`src/rtl/maze_nav_engine.sv`:
```
// maze_nav_engine: debounced 4-button maze walker with goal detect
// and a row-scanned LED matrix view of walls and player.
module maze_nav_engine #(
  parameter int GRID_W = 8,
  parameter int GRID_H = 8,
  parameter logic [GRID_W*GRID_H-1:0] WALL_MAP = '0,
  parameter int START_X = 0,
  parameter int START_Y = GRID_H - 1,
  parameter int GOAL_X = GRID_W - 1,
  parameter int GOAL_Y = 0,
  parameter int DEBOUNCE_CYCLES = 16,
  parameter int SCAN_DIV = 1024,
  parameter int COUNT_W = 8
) (
  input  logic                      clk,
  input  logic                      reset,
  input  logic                      btnTop,
  input  logic                      btnBottom,
  input  logic                      btnLeft,
  input  logic                      btnRight,
  input  logic                      restart,
  output logic [$clog2(GRID_W)-1:0] pos_x,
  output logic [$clog2(GRID_H)-1:0] pos_y,
  output logic [COUNT_W-1:0]        move_count,
  output logic                      bump,
  output logic                      win,
  output logic [GRID_H-1:0]         row,
  output logic [GRID_W-1:0]         col
);
  localparam int XW = $clog2(GRID_W);
  localparam int YW = $clog2(GRID_H);
  localparam int CW = $clog2(DEBOUNCE_CYCLES + 1);
  localparam int SW = $clog2(SCAN_DIV + 1);

  typedef enum logic {PLAY, WIN} state_e;

  logic [3:0]    btn;
  logic [3:0]    s1_q, s2_q, press_q;
  logic [CW-1:0] dcnt_q [4];

  assign btn = {btnTop, btnBottom, btnLeft, btnRight};

  always_ff @(posedge clk or negedge reset) begin
    if (!reset) begin
      s1_q    <= '0;
      s2_q    <= '0;
      press_q <= '0;
      for (int i = 0; i < 4; i++) dcnt_q[i] <= '0;
    end else begin
      s1_q <= btn;
      s2_q <= s1_q;
      for (int i = 0; i < 4; i++) begin
        // pulse on the edge where the count lands on the threshold
        press_q[i] <= s2_q[i] &&
          (dcnt_q[i] == CW'(DEBOUNCE_CYCLES - 1));
        if (!s2_q[i])
          dcnt_q[i] <= '0;
        else if (dcnt_q[i] != CW'(DEBOUNCE_CYCLES))
          dcnt_q[i] <= dcnt_q[i] + CW'(1);
      end
    end
  end

  state_e            state_q;
  logic [XW-1:0]     pos_x_q;
  logic [YW-1:0]     pos_y_q;
  logic [COUNT_W-1:0] cnt_q;
  logic              bump_q, win_q;

  int   tx, ty;
  logic mv, blocked, at_goal;

  always_comb begin
    tx = int'(pos_x_q);
    ty = int'(pos_y_q);
    mv = 1'b1;
    if (press_q[3])      ty = ty - 1;
    else if (press_q[2]) ty = ty + 1;
    else if (press_q[1]) tx = tx - 1;
    else if (press_q[0]) tx = tx + 1;
    else                 mv = 1'b0;
    blocked = 1'b0;
    if (tx < 0 || tx >= GRID_W || ty < 0 || ty >= GRID_H)
      blocked = 1'b1;
    else
      blocked = WALL_MAP[ty*GRID_W + tx];
    at_goal = (tx == GOAL_X) && (ty == GOAL_Y);
  end

  always_ff @(posedge clk or negedge reset) begin
    if (!reset) begin
      state_q <= PLAY;
      pos_x_q <= XW'(START_X);
      pos_y_q <= YW'(START_Y);
      cnt_q   <= '0;
      bump_q  <= 1'b0;
      win_q   <= 1'b0;
    end else if (restart) begin
      state_q <= PLAY;
      pos_x_q <= XW'(START_X);
      pos_y_q <= YW'(START_Y);
      cnt_q   <= '0;
      bump_q  <= 1'b0;
      win_q   <= 1'b0;
    end else begin
      bump_q <= 1'b0;
      if (state_q == PLAY && mv) begin
        if (blocked) begin
          bump_q <= 1'b1;
        end else begin
          pos_x_q <= XW'(tx);
          pos_y_q <= YW'(ty);
          if (cnt_q != '1) cnt_q <= cnt_q + COUNT_W'(1);
          if (at_goal) begin
            state_q <= WIN;
            win_q   <= 1'b1;
          end
        end
      end
    end
  end

  logic [SW-1:0] sdiv_q;
  logic [YW-1:0] r_q;

  always_ff @(posedge clk or negedge reset) begin
    if (!reset) begin
      sdiv_q <= '0;
      r_q    <= '0;
    end else if (sdiv_q == SW'(SCAN_DIV - 1)) begin
      sdiv_q <= '0;
      r_q    <= (r_q == YW'(GRID_H - 1)) ? '0 : r_q + YW'(1);
    end else begin
      sdiv_q <= sdiv_q + SW'(1);
    end
  end

  always_comb begin
    row = '0;
    row[r_q] = 1'b1;
    col = '0;
    for (int c = 0; c < GRID_W; c++)
      col[c] = WALL_MAP[int'(r_q)*GRID_W + c] |
        (pos_x_q == XW'(c) && pos_y_q == r_q);
    if (win_q) col = '1;
  end

  assign pos_x      = pos_x_q;
  assign pos_y      = pos_y_q;
  assign move_count = cnt_q;
  assign bump       = bump_q;
  assign win        = win_q;
endmodule

```
`config.mk`:
```
export PLATFORM = asap7
export DESIGN_NAME = maze_nav_engine
export DESIGN_NICKNAME = d
export VERILOG_FILES = /design/src/rtl/maze_nav_engine.sv
export SDC_FILE = /design/constraint.sdc
export NUM_CORES = 1
export LEC_CHECK = 0
export ABC_AREA = 1
export BUFFER_PORTS_ARGS = -buffer_cell BUFx2_ASAP7_75t_R
export CELL_PAD_IN_SITES_DETAIL_PLACEMENT = 0
export CELL_PAD_IN_SITES_GLOBAL_PLACEMENT = 1
export CORE_MARGIN = 2.5
export CORE_UTILIZATION = 43
export CORNER = TC
export DETAILED_ROUTE_END_ITERATION = 8
export PLACE_DENSITY = 0.81
export SYNTH_ARGS = -nofsm -noshare
export SYNTH_HDL_FRONTEND = slang
export SYNTH_SLANG_ARGS = --single-unit
```
`constraint.sdc`:
```
# times in ps, capacitances in fF
create_clock -name clk -period 290 [get_ports clk]
set_clock_uncertainty 15 [all_clocks]
set_input_delay 14.5 -clock clk [delete_from_list [all_inputs] [get_ports clk]]
set_output_delay 14.5 -clock clk [all_outputs]
set_load 2 [all_outputs]
```
==> out/metrics.yaml, run 1 <==
clock-sinks: 62
route.detailed.drc: 0
use_m3_pct: 9.51
cts_tree: "built"
yosysUniqueCellTypes: 31
setup_viol: 0
num-nets-final: 524
clock-root-buffer: "BUFx4"
regArea_um2: 23.5
gr-total-overflow: 0
hpwl_um: 688
syn_inst: 356
die_w_um: 15.9
r2r_setup_slack_ps: 6
slew_viol_final: 0
fin_crit_ps: 285
post-place-cells: 547
dr.first_iter.drc_count: 56
multi_input_area_um2: 23.1
worstSetupStartpointType: "register"
slew_headroom_pct: 65.7
top_usage_layer: "M2"
core_area_um2: 114
hold_ws_ps: 2.31
use_m4_pct: 1.33
cts_inserted_buffers: 9
yosys-top-cells-area: "DFFASRHQNx1 (46%), NAND2x1 (6.9%), NOR2x1 (6.2%)"
synth_seq_cells: 62
fillCellCount: 627
synth_area_leader_cell: "DFFASRHQNx1"
ios: 39
syn_area_um2: 50.6
num_rows: 39
vias_per_cell: 5.69
ys_top_cells_by_count: "DFFASRHQNx1 (62), INVx1 (61), NAND2x1 (40)"
p_total_mw: 0.434
rsz0062_at_grt: "yes"
worst-setup-path-type: "register to primary output"
grt_usage_pct: 4.57
rr_startpoint: "pos_x[1]$_DFFE_PN0P_"
rr_endpoint: "pos_y[2]$_DFFE_PN1P_"
end_kind: "primary output"
ys_async_sr_fraction_pct: 100
h-tree-depth: 3
drt_wl_total_um: 904
grt_pass1_vias: 3221
holdCritPathClass: "primary input to async pin"
placed_area_um2: 59.4
cap_viol_max_count: 0
avgSynthCellArea_um2: 0.142
status: "finished clean"
dieArea_um2: 251
io_buffer_count: 38
fin_crit_sh_pct: 98.4
final_cell_count_no_fill: 600
clk_latency_ps: 61
arrival_ps: 256
hold_violations: 0
power_density_nw_per_um2: 6700
vdd_ir_drop_max_v: 0.00239
seq_area_frac_synth_pct: 46.4
yosys_most_used_dff: "DFFASRHQNx1"
max_clock_freq_mhz: 3500
tns_ps: 0
ant_nets: 0
fp.dieH_um: 15.9
path_max_fanout: 8
place_congestion: 0.519
drive_gt1_share_pct: 33.5
p_leak_nw: 54.6
grt_max_degree: 40
worstRegToRegCells: 9
initial_core_util_pct: 44.5
clk_pin_slew_ps: 20
synth_top_area_share_pct: 46.4
wire_per_inst_um: 1.51
yosys_warnings: 1
worstMarginPinSlew_ps: 110
areaGrowthSynthToFinish_pct: 27.8
synth.most_common_cell: "DFFASRHQNx1"
use_m2_pct: 9.78
first_pass_iters: 2
vias: 3416
antenna_cells: 0
clockBufferDepth: 2
grt_pass1_wl_um: 1510
worst_ep_required_time_ps: 261
fin_area_um2: 64.7
==> through the flow <==
stage / utilization (%) / setup WS (ps)
final: 56.9 / 4.66
after global routing: 56.9 / -5.91
after CTS: 56.5 / 0.508
after detailed placement: 52.2 / -0.505
after global placement: 52.2 / 0.893
after floorplan: - / -6.72
==> worst max-delay path by stage <==
| stage | to | slack (ps) | from |
|---|---|---|---|
| floorplan | move_count[6]$_DFFE_PN0P_ | -7 | press_q[3]$_DFF_PN0_ |
| global placement | pos_y[0]$_DFFE_PN1P_ | 0.9 | pos_x[0]$_DFFE_PN0P_ |
| detailed placement | pos_y[0]$_DFFE_PN1P_ | -0.5 | pos_x[0]$_DFFE_PN0P_ |
| CTS | col[3] | 0.5 | pos_y[0]$_DFFE_PN1P_ |
| global route | col[6] | -6 | pos_y[1]$_DFFE_PN1P_ |
| finish | col[6] | 5 | pos_y[1]$_DFFE_PN1P_ |
==> flip-flops by register name, summed over array words and instances, names as in the netlist <==
name and flops:
bump 1, pos_x 3, sdiv_q 11, dcnt_q 20, move_count 8, pos_y 3, press_q 4, s1_q 4
s2_q 4, r_q 3, win 1
==> cell families (layout without fill, tap and decap cells) <==
kind of cell	after synthesis	in the layout	share of synthesized area, %
AOI/OAI and AO/OA	64	64	13.6
xor gates and xnor gates	17	17	5.39
buffers and inverters	75	180	8.12
DFF	62	62	46.4
other	1	62	0.0864
and+or+nand+nor	137	137	26.4
==> critical path, cell delays in order (launching register included) <==
cell and delay [ps]:
DFFASRHQNx1 63, BUFx3 23, XNOR2x2 35, AND3x4 30
AO21x1 24, BUFx3 20
==> cell type report <==
cell class | instances | share of cell area (%)
clock buffer | 15 | 3.02
tap | 78 | 3.52
multi-input combinational | 218 | 35.8
sequential | 62 | 36.3
inverter | 67 | 4.87
timing repair buffer | 97 | 12.2
tie | 62 | 4.19
clock inverter | 1 | 0.113
==> cell usage in the layout (no fill, tap or decap), drive strengths merged, types with 3 or more instances in the layout <==
cell       instances
DFFASRHQN         62
XNOR2              3
AO21              17
NOR3               8
NAND2             41
NAND3              6
AND3              29
OAI21             12
INV               68
AND2               7
TIEHI             62
XOR2              14
OA211              4
AOI21              8
NOR2              40
OA21              17
BUF              112
OR3                4
==> repair_timing <==
action / 4_1_cts / 5_1_grt
pin swaps: 0 / 4
gates resized for setup: 2 / 10
endpoints found under the hold margin: 30 / 0
gates cloned: 0 / 0
hold buffers: 23 / 0
setup buffers: 11 / 4
endpoints found under the setup margin: 9 / 15
==> power by group <==
part           total (mW)  internal, mW  switching (mW)
logic              0.0445        0.0173          0.0272
clock network       0.216         0.126          0.0897
registers           0.173         0.168         0.00537
total               0.434         0.311           0.122
==> per-layer routing <==
| layer | up-vias | routed length [um] |
|---|---|---|
| M2 | 1885 | 351 |
| M3 | 127 | 467 |
| M6 | 0 | 0 |
| M7 | - | 0 |
| M4 | 28 | 57 |
| M1 | 1376 | - |
| M5 | 0 | 27 |
Power figures use the tool's default switching activity.
==> inputs of run 2 (changes only) <==
- CORE_ASPECT_RATIO: unset -> 0.6
- SLEW_MARGIN: unset -> 5
==> run 2 against run 1 <==
  * The flow now finishes with violations (negative setup slack)
  * Maximum frequency is 2.6% lower
  * Sequential power hardly changed
  * Combinational power is 7.4% higher
  * Worst hold slack better by 1.8 ps
  * Via count is 2.6% higher
  * Total power is 6.3% lower
  * Core utilization is 0.092 points higher
  * Highest routed layer unchanged
==> out/metrics.yaml, run 2 (synthesis results as in run 1) <==
io_buffer_count: 38
fin_crit_ps: 293
use_m4_pct: 1.90
fillCellCount: 606
drt_wl_total_um: 960
route.detailed.drc: 0
slew_headroom_pct: 54.4
end_kind: "primary output"
setup_ws_ps: -2.91
vdd_ir_drop_max_v: 0.00222
status: "complete, but fails checks"
ant_nets: 0
worst_ep_required_time_ps: 261
use_m3_pct: 8.77
setup_viol: 10
placed_area_um2: 59.2
hold_ws_ps: 4.12
h-tree-depth: 3
fp.dieH_um: 13.4
grt_usage_pct: 4.83
power_density_nw_per_um2: 6320
vias: 3504
most-common-layout-cells: "DFFASRHQNx1 (62), TIEHIx1 (62), INVx1 (59), BUFx2 (57), BUFx3 (40)"
violations: "negative setup slack"
vias_per_cell: 5.98
cap_viol_max_count: 0
clock-sinks: 62
areaGrowthSynthToFinish_pct: 27.0
cts_tree: "built"
gr-total-overflow: 0
grt_pass1_wl_um: 1610
max_clock_freq_mhz: 3410
drive_gt1_share_pct: 34.8
num_rows: 30
worstSetupStartpointType: "register"
grt_pass1_vias: 3333
fin_area_um2: 64.3
ios: 39
grt_max_degree: 33
die_w_um: 19.0
clk_pin_slew_ps: 22
clk_latency_ps: 63
path_max_fanout: 8
wire_per_inst_um: 1.64
place_congestion: 0.543
initial_core_util_pct: 44.9
core_area_um2: 113
holdCritPathClass: "primary input to register"
p_leak_nw: 54.6
worst-setup-path-type: "register to primary output"
cts_inserted_buffers: 9
antenna_cells: 0
hold_violations: 0
largest_register_ffs: 20
worstMarginPinSlew_ps: 146
top_usage_layer: "M2"
hpwl_um: 730
fin_crit_sh_pct: 101
clock-root-buffer: "BUFx4"
use_m2_pct: 11.7
largest-register: "dcnt_q"
slew_viol_final: 0
num-nets-final: 528
clockBufferDepth: 2
arrival_ps: 263
dieArea_um2: 255
dr.first_iter.drc_count: 69
first_pass_iters: 3
rsz0062_at_grt: "yes"
==> run 2: cell count changes in the layout (fill, tap and decap cells not counted), sizes merged <==
cell / delta
INV: +5
BUF: -1
==> run 2: area by class of cell <==
class | count | area, um2 | area share (%)
flip-flops and latches | 62 | 23.5 | 36.6
clock inverters | 6 | 0.539 | 0.839
tie cells | 62 | 2.71 | 4.22
inverters | 67 | 3.16 | 4.92
clock buffers | 10 | 1.12 | 1.75
well taps | 60 | 1.75 | 2.72
multi-input cells | 218 | 23.3 | 36.2
repair buffers | 101 | 8.24 | 12.8
==> run 2: per-layer routing <==
layer	part of all wire [%]	vias up	wire length (um)
M6	0	0	0
M3	45	170	430
M4	8.6	32	83
M1	-	1384	-
M7	0	-	0
M5	2.7	0	26
M2	44	1918	420
==> run 2: timing repair <==
item | in CTS | in global routing
gates cloned | 0 | 0
endpoints found under the setup margin | 11 | 22
hold buffers | 27 | 0
setup buffers | 8 | 3
gates resized for setup | 12 | 4
endpoints found under the hold margin | 40 | 0
pin swaps | 4 | 6
==> run 2: critical path: stages, from the launching register on <==
cell         delay, ps
DFFASRHQNx1         69
BUFx6f              23
XNOR2x2             34
AND3x4              28
AO21x1              24
BUFx3               21
==> run 2: where the power goes <==
part	internal, mW	total, mW	switching, mW
clock network	0.0806	0.186	0.105
logic	0.0192	0.0478	0.0285
registers	0.168	0.172	0.00474
==> run 2: worst paths after layout <==
path | cells after the start | end | start | slack [ps]
worst max-delay path | 5 | col[0] | pos_y[1]$_DFFE_PN1P_ | -3
min in group asynchronous | 6 | sdiv_q[0]$_DFF_PN0_ | reset | 12
worst min-delay path | 5 | s1_q[3]$_DFF_PN0_ | btnTop | 4
max in group asynchronous | 5 | pos_y[0]$_DFFE_PN1P_ | reset | 166
worst max register to register | 10 | move_count[4]$_DFFE_PN0P_ | pos_y[0]$_DFFE_PN1P_ | -0.3
worst min register to register | 1 | s2_q[3]$_DFF_PN0_ | s1_q[3]$_DFF_PN0_ | 31
==> run 2: per-stage QoR <==
step	setup WS [ps]	power (mW)	util [%]	TNS [ps]	instances
after floorplan	-6.72	0.206	-	-9.23	417
after global placement	5.48	0.218	52.5	0	532
after CTS	-4.65	0.410	56.6	-44.0	583
after detailed placement	-3.67	0.219	52.5	-4.58	532
after global routing	-12.2	0.422	57.0	-163	586
final	-2.91	0.406	57.0	-17.2	586
==> inputs of run 3 (changes only) <==
- CORE_UTILIZATION: 43 -> 48
- PLACE_DENSITY: 0.81 -> 0.86
- SLEW_MARGIN: 5 -> 0
- clock period: 290 -> 330 ps (I/O delays scaled with it)
==> run 3 against run 2 <==
  * The flow now finishes without violations
  * Core utilization is 4.9 points higher
  * Sequential power is 12% lower
  * Non-clock buffer count is 24 lower
  * Worst hold slack better by 3.3 ps
  * Final area is 4.1% lower
  * Clock-buffer cell count is 3 higher
  * Combinational power is 19% lower
  * Global-route usage is 0.11 points higher
  * Wire length is 3.1% lower
  * Sequential share of layout area is 1.6 points higher
  * Via count is 2.8% lower
  * Critical path type is now register to register
  * Largest cell class unchanged
  * Highest routed layer unchanged
==> out/metrics.yaml, run 3 (synthesis results as in run 1) <==
cts_tree: "built"
slew_viol_final: 0
grt_max_degree: 32
h-tree-depth: 3
initial_core_util_pct: 50.8
fin_crit_sh_pct: 96.4
grt_pass1_wl_um: 1530
clockBufferDepth: 2
route.detailed.drc: 0
path_max_fanout: 5
grt_pass1_vias: 3073
drt_wl_total_um: 930
p_seq_share_pct: 41.6
ios: 39
wire_per_inst_um: 1.67
slew_headroom_pct: 58.3
gr-total-overflow: 0
arrival_ps: 350
drive_gt1_share_pct: 30.1
dr.first_iter.drc_count: 43
core_area_um2: 99.6
worstSetupStartpointType: "register"
place_ws_ps: 17.2
m2Wirelength_um: 405
rsz0062_at_grt: "no"
largest-register: "dcnt_q"
fp.dieH_um: 13.0
setup_ws_ps: 12.0
max_clock_freq_mhz: 3140
holdCritPathClass: "primary input to register"
clk_pin_slew_ps: 21
cap_viol_max_count: 0
dieArea_um2: 237
swShare_pct: 29.4
vias: 3407
clock-root-buffer: "BUFx4"
status: "finished clean"
power_density_nw_per_um2: 5950
wl_m4_um: 64
largest_register_ffs: 20
p_sw_mw: 0.108
areaGrowthSynthToFinish_pct: 21.8
ant_nets: 0
hold_violations: 0
comb_power_share_pct: 10.6
m3_length_um: 433
clock-sinks: 62
cts_inserted_buffers: 9
intPower_mw: 0.259
num_rows: 28
hold_ws_ps: 7.38
p_clk_share_pct: 47.8
fin_crit_ps: 318
io_buffer_count: 38
vias_per_cell: 6.12
hpwl_um: 700
setup_viol: 0
end_kind: "register"
final_common_cell: "BUFx2"
die_w_um: 18.3
grt_usage_pct: 4.94
clk_latency_ps: 62
most-common-layout-cells: "BUFx2 (63), DFFASRHQNx1 (62), TIEHIx1 (62), INVx1 (61), NAND2x1 (40)"
place_congestion: 0.563
tns_ps: 0
worst-setup-path-type: "register to register"
worstMarginPinSlew_ps: 134
p_leak_nw: 48.8
vdd_ir_drop_max_v: 0.00206
antenna_cells: 0
worst_ep_required_time_ps: 362
first_pass_iters: 2
num-nets-final: 504
[run 3: power groups by stage]
stage	Clock [mW]	Combinational, mW	Sequential (mW)
final	0.175	0.0388	0.152
after detailed placement	0	0.0338	0.156
after global routing	0.186	0.0415	0.153
after global placement	0	0.0334	0.156
after floorplan	0	0.0247	0.156
after CTS	0.177	0.0384	0.152
[run 3: critical path: stages, from the launching register on]
cell	delay [ps]
DFFASRHQNx1	90
BUFx3	36
NOR2x1	21
NAND2x1	15
NOR2x1	13
OAI21x1	11
NAND2x1	21
NOR2x1	30
NAND2x1	25
OA21x2	25
[run 3: worst paths after layout]
kind                                 startpoint                    end  slack [ps]  depth (start not counted)
setup / recovery           pos_x[1]$_DFFE_PN0P_   pos_y[2]$_DFFE_PN1P_          12                          9
hold / removal                        btnBottom      s1_q[2]$_DFF_PN0_           7                          5
setup reg to reg           pos_x[1]$_DFFE_PN0P_   pos_y[2]$_DFFE_PN1P_          12                          9
hold reg to reg               s1_q[1]$_DFF_PN0_      s2_q[1]$_DFF_PN0_          29                          1
max in group asynchronous                 reset   press_q[1]$_DFF_PN0_         223                          6
min in group asynchronous                 reset  dcnt_q[0]$_DFFE_PN0P_          15                          6
[run 3: routing by layer]
layer,part of all wire (%),GRT usage (%),vias up
M7,0,0,-
M6,0,0,0
M5,2.9,1.16,0
M4,6.9,1.83,33
M3,47,9.12,153
M2,44,11.9,1886
M1,-,-,1335
[run 3: cell type report]
type,instances,area (um2)
fill,552,38.0
sequential,62,23.5
multi-input combinational,218,23.0
timing repair buffer,77,5.88
inverter,67,3.13
tie,62,2.71
clock buffer,13,1.68
tap,56,1.63
clock inverter,2,0.146
[run 3: per-stage QoR]
step	std cells	area [um2]	util [%]	power (mW)
finish	557	61.6	61.9	0.367
detailed placement	515	57.8	58.1	0.190
global placement	515	57.8	58.1	0.190
floorplan	417	53.3	-	0.181
CTS	556	61.6	61.8	0.368
global route	557	61.6	61.9	0.380
[run 3: timing repair]
action,in CTS,in global routing
gates resized for setup,0,0
endpoints found under the setup margin,8,0
setup buffers,2,0
hold buffers,24,1
hold endpoints to repair,38,1
